`src/rtl/multicycle_controller.sv`:
```
// Multicycle RISC-V style control FSM with memory handshake and wait timeout.
// Define MULTICYCLE_JAL_EN to add the JAL state; otherwise op 1101111 decodes as Illegal.
module multicycle_controller #(
   parameter int TIMEOUT = 15,
   parameter int CNT_W   = 8
) (
   input  logic       clk,
   input  logic       reset,
   input  logic [6:0] op,
   input  logic       Zero,
   input  logic       mem_ready,
   output logic       PCWrite,
   output logic       AdrSrc,
   output logic       MemWrite,
   output logic       IRWrite,
   output logic       RegWrite,
   output logic [1:0] ResultSrc,
   output logic [1:0] ALUSrcA,
   output logic [1:0] ALUSrcB,
   output logic [1:0] ALUOp,
   output logic [1:0] ImmSrc,
   output logic       Illegal,
   output logic       Timeout
);

   localparam logic [6:0] OP_LW  = 7'b0000011;
   localparam logic [6:0] OP_SW  = 7'b0100011;
   localparam logic [6:0] OP_R   = 7'b0110011;
   localparam logic [6:0] OP_I   = 7'b0010011;
   localparam logic [6:0] OP_BEQ = 7'b1100011;
   localparam logic [6:0] OP_JAL = 7'b1101111;
   localparam logic [CNT_W-1:0] TO_VAL = CNT_W'(TIMEOUT);

   typedef enum logic [3:0] {
      FETCH    = 4'd0,
      DECODE   = 4'd1,
      MEMADR   = 4'd2,
      MEMREAD  = 4'd3,
      MEMWB    = 4'd4,
      MEMWRITE = 4'd5,
      EXECR    = 4'd6,
      EXECI    = 4'd7,
      ALUWB    = 4'd8,
`ifdef MULTICYCLE_JAL_EN
      BEQ      = 4'd9,
      JAL      = 4'd10
`else
      BEQ      = 4'd9
`endif
   } state_t;

   state_t           state;
   state_t           next_state;
   logic [CNT_W-1:0] wait_cnt;
   logic             timeout_flag;
   logic             wait_state;
   logic             expired;
   logic             pc_write_raw;
   logic             mem_write_raw;
   logic             ir_write_raw;
   logic             reg_write_raw;
   logic             illegal_raw;

   assign wait_state = (state == FETCH) || (state == MEMREAD) || (state == MEMWRITE);
   // A ready on the expiry cycle still counts as completion
   assign expired    = wait_state && !mem_ready && (wait_cnt == TO_VAL);

   // State register
   always_ff @(posedge clk) begin
      if (reset) state <= FETCH;
      else       state <= next_state;
   end

   // Wait counter clears on any state entry, including an aborted FETCH re-entering itself
   always_ff @(posedge clk) begin
      if (reset)                                   wait_cnt <= '0;
      else if ((next_state != state) || expired)   wait_cnt <= '0;
      else if (wait_state && !mem_ready)           wait_cnt <= wait_cnt + {{(CNT_W-1){1'b0}}, 1'b1};
      else                                         wait_cnt <= wait_cnt;
   end

   // Sticky timeout flag
   always_ff @(posedge clk) begin
      if (reset)        timeout_flag <= 1'b0;
      else if (expired) timeout_flag <= 1'b1;
      else              timeout_flag <= timeout_flag;
   end

   // Next-state logic
   always_comb begin
      next_state = state;
      case (state)
         FETCH:    next_state = mem_ready ? DECODE : FETCH;
         DECODE: begin
            case (op)
               OP_LW, OP_SW: next_state = MEMADR;
               OP_R:         next_state = EXECR;
               OP_I:         next_state = EXECI;
               OP_BEQ:       next_state = BEQ;
`ifdef MULTICYCLE_JAL_EN
               OP_JAL:       next_state = JAL;
`endif
               default:      next_state = FETCH;
            endcase
         end
         MEMADR:   next_state = (op == OP_LW) ? MEMREAD : MEMWRITE;
         MEMREAD:  next_state = mem_ready ? MEMWB : (expired ? FETCH : MEMREAD);
         MEMWRITE: next_state = (mem_ready || expired) ? FETCH : MEMWRITE;
         MEMWB:    next_state = FETCH;
         EXECR:    next_state = ALUWB;
         EXECI:    next_state = ALUWB;
         ALUWB:    next_state = FETCH;
         BEQ:      next_state = FETCH;
`ifdef MULTICYCLE_JAL_EN
         JAL:      next_state = ALUWB;
`endif
         default:  next_state = FETCH;
      endcase
   end

   // Moore output decode, enables raw before reset/abort gating
   always_comb begin
      pc_write_raw  = 1'b0;
      mem_write_raw = 1'b0;
      ir_write_raw  = 1'b0;
      reg_write_raw = 1'b0;
      illegal_raw   = 1'b0;
      AdrSrc        = 1'b0;
      ResultSrc     = 2'b00;
      ALUSrcA       = 2'b00;
      ALUSrcB       = 2'b00;
      ALUOp         = 2'b00;
      ImmSrc        = 2'b00;
      case (state)
         FETCH: begin
            ir_write_raw = mem_ready;
            pc_write_raw = mem_ready;
            ALUSrcB      = 2'b10;
            ResultSrc    = 2'b10;
         end
         DECODE: begin
            ALUSrcA = 2'b01;
            ALUSrcB = 2'b01;
            ImmSrc  = 2'b10;
            case (op)
               OP_LW, OP_SW, OP_R, OP_I, OP_BEQ: illegal_raw = 1'b0;
`ifdef MULTICYCLE_JAL_EN
               OP_JAL:                           illegal_raw = 1'b0;
`endif
               default:                          illegal_raw = 1'b1;
            endcase
         end
         MEMADR: begin
            ALUSrcA = 2'b10;
            ALUSrcB = 2'b01;
            ImmSrc  = (op == OP_LW) ? 2'b00 : 2'b01;
         end
         MEMREAD:  AdrSrc = 1'b1;
         MEMWRITE: begin
            AdrSrc        = 1'b1;
            mem_write_raw = 1'b1;
         end
         MEMWB: begin
            ResultSrc     = 2'b01;
            reg_write_raw = 1'b1;
         end
         EXECR: begin
            ALUSrcA = 2'b10;
            ALUOp   = 2'b10;
         end
         EXECI: begin
            ALUSrcA = 2'b10;
            ALUSrcB = 2'b01;
            ALUOp   = 2'b10;
         end
         ALUWB:    reg_write_raw = 1'b1;
         BEQ: begin
            ALUSrcA      = 2'b10;
            ALUOp        = 2'b01;
            pc_write_raw = Zero;
         end
`ifdef MULTICYCLE_JAL_EN
         JAL: begin
            ALUSrcA      = 2'b01;
            ALUSrcB      = 2'b10;
            pc_write_raw = 1'b1;
         end
`endif
         default:  illegal_raw = 1'b0;
      endcase
   end

   assign PCWrite  = pc_write_raw  & ~(reset | expired);
   assign IRWrite  = ir_write_raw  & ~(reset | expired);
   assign MemWrite = mem_write_raw & ~(reset | expired);
   assign RegWrite = reg_write_raw & ~reset;
   assign Illegal  = illegal_raw   & ~reset;
   assign Timeout  = timeout_flag;

endmodule

```
`config.mk`:
```
export PLATFORM = asap7
export DESIGN_NAME = multicycle_controller
export DESIGN_NICKNAME = d
export VERILOG_FILES = /design/src/rtl/multicycle_controller.sv
export SDC_FILE = /design/constraint.sdc
export NUM_CORES = 1
export LEC_CHECK = 0
export ABC_AREA = 1
export ABC_CLOCK_PERIOD_IN_PS = 320
export BUFFER_PORTS_ARGS = -buffer_cell BUFx3_ASAP7_75t_R
export CAP_MARGIN = 15
export CORE_MARGIN = 1
export CORE_UTILIZATION = 55
export CORNER = TC
export CTS_CLUSTER_DIAMETER = 8
export DETAILED_ROUTE_END_ITERATION = 6
export PLACE_DENSITY = 0.93
export SKIP_CTS_REPAIR_TIMING = 1
export SLEW_MARGIN = 0
export SYNTH_ARGS = -nofsm -noshare
export SYNTH_HDL_FRONTEND = slang
export SYNTH_SLANG_ARGS = --single-unit
```
`constraint.sdc`:
```
# times in ps, capacitances in fF
create_clock -name clk -period 320 [get_ports clk]
set_input_delay 32 -clock clk [delete_from_list [all_inputs] [get_ports clk]]
set_output_delay 32 -clock clk [all_outputs]
set_load 2 [all_outputs]
```
==> results.py, run 1 <==
metrics = {
    "outcome": {
        "status": "finished clean",
    },
    "floorplan": {
        "core_um2": 29.45,
        "fp-row-count": 20,
        "start_util": 0.5619,
        "die_area_um2": 56.03,
        "ios": 28,
        "die_y_um": 7.485,
        "die_x_um": 7.485,
    },
    "synthesis": {
        "ys_seq_area_frac": 0.2291,
        "ys_seq_elements": 13,
        "synth_area_leaders": "DFFHQNx1 23%, NOR3x1 13%, NAND2x1 11%",
        "synth_comb_area_leader": "simple AND/OR/NAND/NOR gates",
        "synth_area_um2": 16.55,
        "synth-adder-area-share": 0,
        "synth-simple-area-share": 0.4775,
        "syn_avg_cell_area_um2": 0.1182,
        "synth_cells": 140,
        "yosysTopAreaCell": "DFFHQNx1",
        "synth_cell_types": 24,
        "synthXorXnorAreaFrac": 0.05815,
        "synth-compound-area-share": 0.1533,
        "yosysWarnings": 1,
        "synth_top_cell_area_share": 0.2291,
        "syn_nets": 151,
    },
    "worst_setup_path": {
        "cp.arrival_ps": 276,
        "r2r-end": "wait_cnt[2]",
        "worstPathRequired_ps": 288,
        "reg2reg_slack_ps": 18,
        "r2r_cells": 9,
        "start_kind": "flip-flop",
        "setup.worst_path.end_class": "output pin",
        "r2r_start": "state[1]",
        "crit_type": "flip-flop to output pin",
        "crit_fanout": 4,
    },
    "clocking": {
        "clock_latency_ps": 42,
        "numClockSinks": 13,
        "clockBufferDepth": 2,
        "cts_made_buffers": 3,
        "cts_tree": "built",
        "h-tree-depth": 1,
        "clkTransAtPathRegs_ps": 24,
        "clock-root-buffer": "BUFx2",
    },
    "timing": {
        "slew_violations": 0,
        "max_freq_mhz": 3243,
        "rsz0062_at_grt": "no",
        "setup_violations": 0,
        "holdWs_ps": 14.44,
        "skew_ps": 2.830,
        "relSlewSlack": 0.8102,
        "hold_viol": 0,
        "fin_setup_tns_ps": 0,
        "fin_crit_sh": 0.9637,
        "min_period_ps": 308.4,
        "tightest_slew_ps": 60.75,
    },
    "place": {
        "gp_congestion": 0.4840,
        "placed_area_um2": 20.12,
        "post-dp-hpwl_um": 278.3,
        "dp.cells": 207,
        "port_buffers": 27,
    },
    "drt": {
        "vias": 1303,
        "drtIter0Drc": 17,
        "totalWireLength_um": 338,
        "wl_per_cell_um": 1.529,
        "ant_nets": 0,
        "firstDrtPassIters": 2,
        "viasPerCell": 5.896,
        "drc": 0,
    },
    "grt": {
        "grt_max_degree": 9,
        "grt_usage": 0.07076,
        "grt-ovfl-total": 0,
        "grt_pass1_vias": 1269,
        "grt_pass1_wl_um": 524,
    },
    "min_path": {
        "min_path_type": "primary input to flip-flop",
        "hold_end": "state[0]",
        "holdPathStages": 3,
        "min_from": "reset",
    },
    "finish": {
        "layout-drive-gt1-share": 0.4033,
        "area_growth_pct": 28.72,
        "design_area_um2": 21.30,
        "layout.nets": 193,
        "n_antenna_cell": 0,
        "stdcell_count": 221,
    },
    "power": {
        "ir_drop_mv": 3.095,
        "pwr_density_cell_mw_per_mm2": 4905,
        "p_leak_nw": 20.64,
        "total_power_mw": 0.1045,
    },
    "run": {
        "drv_cap": 0,
    },
}
## power breakdown
group          leakage, nW  internal [mW]  switching (mW)
sequential            2.96         0.0486        0.000758
combinational         17.4         0.0116          0.0152
clock                0.273         0.0127          0.0156
total                 20.6         0.0729          0.0316
## stage by stage
stage	worst slack [ps]	utilization
4_1_cts	-12.15	0.6931
6_report	11.61	0.7233
3_3_place_gp	24.47	0.6832
3_5_place_dp	18.83	0.6832
5_1_grt	2.102	0.7233
2_1_floorplan	9.670	-
## flip-flops by register name, indices dropped and copies added (netlist names)
name / cells
wait_cnt: 8
Timeout: 1
state: 4
## worst max-delay path, stage by stage, from the launching register on
cell and delay, ps:
DFFHQNx2 74, AND2x2 33, NAND2x1 21, INVx2 17, OAI21x1 22, OAI21x1 25
AOI21x1 19, BUFx3 22
## cell type report
type / count / area, µm²
sequential: 13 / 3.820
clock buffer: 4 / 0.2916
tap: 40 / 1.166
multi-input combinational: 99 / 11.40
timing repair buffer: 40 / 3.485
fill: 151 / 8.150
inverter: 25 / 1.137
## worst max-delay path by stage
stage	startpoint	endpoint	slack (ps)	depth (start not counted)
finish	state[0]	PCWrite	12	7
global route	state[0]	PCWrite	2	7
CTS	state[0]	PCWrite	-12	7
detailed placement	state[0]	wait_cnt[6]	19	8
global placement	state[0]	wait_cnt[0]	24	8
floorplan	state[3]	wait_cnt[4]	10	9
## layout by cell type (no fill, tap or decap), drive strengths merged
cell,synthesis,routed
AOI21,8,8
AND3,2,2
OR3,1,1
NOR2,15,15
OAI21,5,5
NAND2,24,24
DFFHQN,13,13
OA21,4,4
BUF,3,44
OA211,1,1
NAND3,5,5
XNOR2,2,2
AO21,4,4
AND5,1,1
AND4,2,2
AND2,7,7
AO221,1,1
NOR3,13,13
INV,25,25
XOR2,4,4
## cells by family after synthesis
group / count (synthesis)
AND/OR/NAND/NOR: 70
flip-flops: 13
buffers and inverters: 28
XOR/XNOR: 6
AO/OA/AOI/OAI: 23
## per-layer routing
| metal | global-route usage | vias up | routed length (µm) |
|---|---|---|---|
| M2 | 0.1221 | 684 | 102 |
| M3 | 0.1722 | 72 | 195 |
| M5 | 0.02667 | 0 | 16 |
| M6 | 0 | 0 | 0 |
| M1 | - | 527 | - |
| M4 | 0.01740 | 20 | 23 |
| M7 | 0 | - | 0 |
## Yosys cell counts
library cell and count:
BUFx2 3, OA211x2 1, XNOR2x2 2, AO221x1 1, OAI21x1 5, NOR2x1 13, AO21x1 4, AND4x1 2
NAND3x1 5, NOR2x2 2, NAND2x2 4, AOI21x1 8, OR3x1 1, OA21x2 4, XOR2x2 4, AND3x1 2
NOR3x1 13, AND2x4 1, AND2x2 6, INVx1 22, NAND2x1 20, INVx2 3, AND5x1 1, DFFHQNx1 13
No activity file was read; power rests on OpenSTA's default activity.
==> run 2: changes to the inputs <==
CORE_UTILIZATION = 56   (was 55)
CTS_BUF_LIST = BUFx4_ASAP7_75t_R   (was default)
PLACE_DENSITY = 0.95   (was 0.93)
==> results.py, run 2 (synthesis results as in run 1) <==
metrics = {
    "finish": {
        "layout-drive-gt1-share": 0.4033,
        "layout.nets": 193,
        "final_cell_mix": "38 x BUFx3, 22 x INVx1, 19 x NAND2x1",
        "area_growth_pct": 30.05,
        "top_register": "wait_cnt",
        "largest_reg_flops": 8,
        "n_antenna_cell": 0,
        "final_common_cell": "BUFx3",
    },
    "timing": {
        "tightest_slew_ps": 110.6,
        "timing.final.ws_setup_ps": 2.062,
        "fin_crit_sh": 0.9936,
        "holdWs_ps": 6.012,
        "slew_violations": 0,
        "setup_violations": 0,
        "fin_setup_tns_ps": 0,
        "min_period_ps": 317.9,
        "max_freq_mhz": 3145,
        "relSlewSlack": 0.6545,
        "hold_viol": 0,
        "skew_ps": 2.259,
    },
    "place": {
        "place_ws_ps": 18.48,
        "post-dp-hpwl_um": 284.1,
        "port_buffers": 27,
        "gp_congestion": 0.4932,
    },
    "drt": {
        "ant_nets": 0,
        "vias": 1319,
        "viasPerCell": 6.023,
        "wl_per_cell_um": 1.671,
        "wl_m2_um": 127,
        "drc": 0,
        "drtIter0Drc": 29,
        "firstDrtPassIters": 3,
        "dr_wl_m4_um": 37,
        "m3_length_um": 192,
        "top_layer": "M5",
        "totalWireLength_um": 366,
    },
    "power": {
        "p_leak_nw": 21.44,
        "ir_drop_mv": 3.410,
        "pwr_density_cell_mw_per_mm2": 5320,
    },
    "floorplan": {
        "core_um2": 27.70,
        "die_x_um": 7.436,
        "fp-row-count": 19,
        "ios": 28,
        "die_area_um2": 55.29,
        "die_y_um": 7.436,
        "start_util": 0.5974,
    },
    "grt": {
        "grt_usage": 0.07428,
        "grt_max_degree": 9,
        "grt_pass1_wl_um": 537,
        "grt_pass1_vias": 1178,
        "grt-ovfl-total": 0,
    },
    "worst_setup_path": {
        "worstPathRequired_ps": 288,
        "setup.worst_path.end_class": "output pin",
        "crit_type": "flip-flop to output pin",
        "startpoint": "state[1]",
        "start_kind": "flip-flop",
        "r2r_start": "state[3]",
        "crit_fanout": 4,
        "cp.arrival_ps": 286,
    },
    "min_path": {
        "min_path_type": "primary input to flip-flop",
        "min_from": "reset",
    },
    "clocking": {
        "clock_latency_ps": 49,
        "h-tree-depth": 1,
        "clockBufferDepth": 2,
        "numClockSinks": 13,
        "cts_made_buffers": 3,
        "clock-root-buffer": "BUFx4",
        "cts_tree": "built",
        "clkTransAtPathRegs_ps": 18,
    },
    "run": {
        "drv_cap": 0,
    },
    "outcome": {
        "status": "finished clean",
    },
}
==> run 2: changes by cell type in the layout (fill, tap and decap cells not counted) <==
| cell | previous run | this run |
|---|---|---|
| AND2x4 | 1 | 2 |
| BUFx3 | 39 | 38 |
| BUFx6f | 0 | 1 |
| BUFx2 | 5 | 1 |
| DFFHQNx2 | 2 | 1 |
| DFFHQNx1 | 11 | 12 |
| NAND2x1 | 20 | 19 |
| BUFx4 | 0 | 4 |
| NAND2x2 | 4 | 5 |
| AND2x2 | 6 | 5 |
==> run 2: stage by stage <==
step	std cells	power, mW	instance area [µm²]	util
6_report	219	0.1145	21.52	0.7768
5_1_grt	219	0.1170	21.52	0.7768
4_1_cts	208	0.1127	20.38	0.7358
3_5_place_dp	204	0.07560	19.97	0.7211
3_3_place_gp	204	0.07493	19.97	0.7211
2_1_floorplan	140	0.06752	16.55	-
==> run 2: per-layer routing <==
layer  up-vias  GRT usage
M5           0    0.01478
M1         527          -
M7           -          0
M3          91     0.1620
M2         685     0.1524
M4          16    0.02826
M6           0          0
==> run 2: final timing paths <==
| check | end | slack, ps | cells past startpoint |
|---|---|---|---|
| worst max-delay path | PCWrite | 2 | 8 |
| worst max register to register | wait_cnt[1] | 6 | 10 |
| worst min-delay path | state[0] | 6 | 3 |
| worst min register to register | wait_cnt[2] | 79 | 2 |
==> run 2: power by group <==
part	total (mW)	switching [mW]	internal [mW]
registers	0.0498	0.000875	0.0489
logic	0.0259	0.0152	0.0107
clock network	0.0388	0.0164	0.0224
total	0.114	0.0325	0.0820
==> run 2: critical path, stage by stage, from the launching register on <==
cell and delay (ps):
DFFHQNx1 63, BUFx3 27, AND2x4 19, NAND2x1 19, INVx2 17, OAI21x1 23, OAI21x1 25, AOI21x1 20
BUFx3 22
==> run 2: layout make-up <==
type	instances	area, µm²
Multi-Input combinational cell	99	11.52
Fill cell	120	6.182
Sequential cell	13	3.805
Timing Repair Buffer	40	3.543
Inverter	25	1.137
Tap cell	38	1.108
Clock buffer	4	0.4082
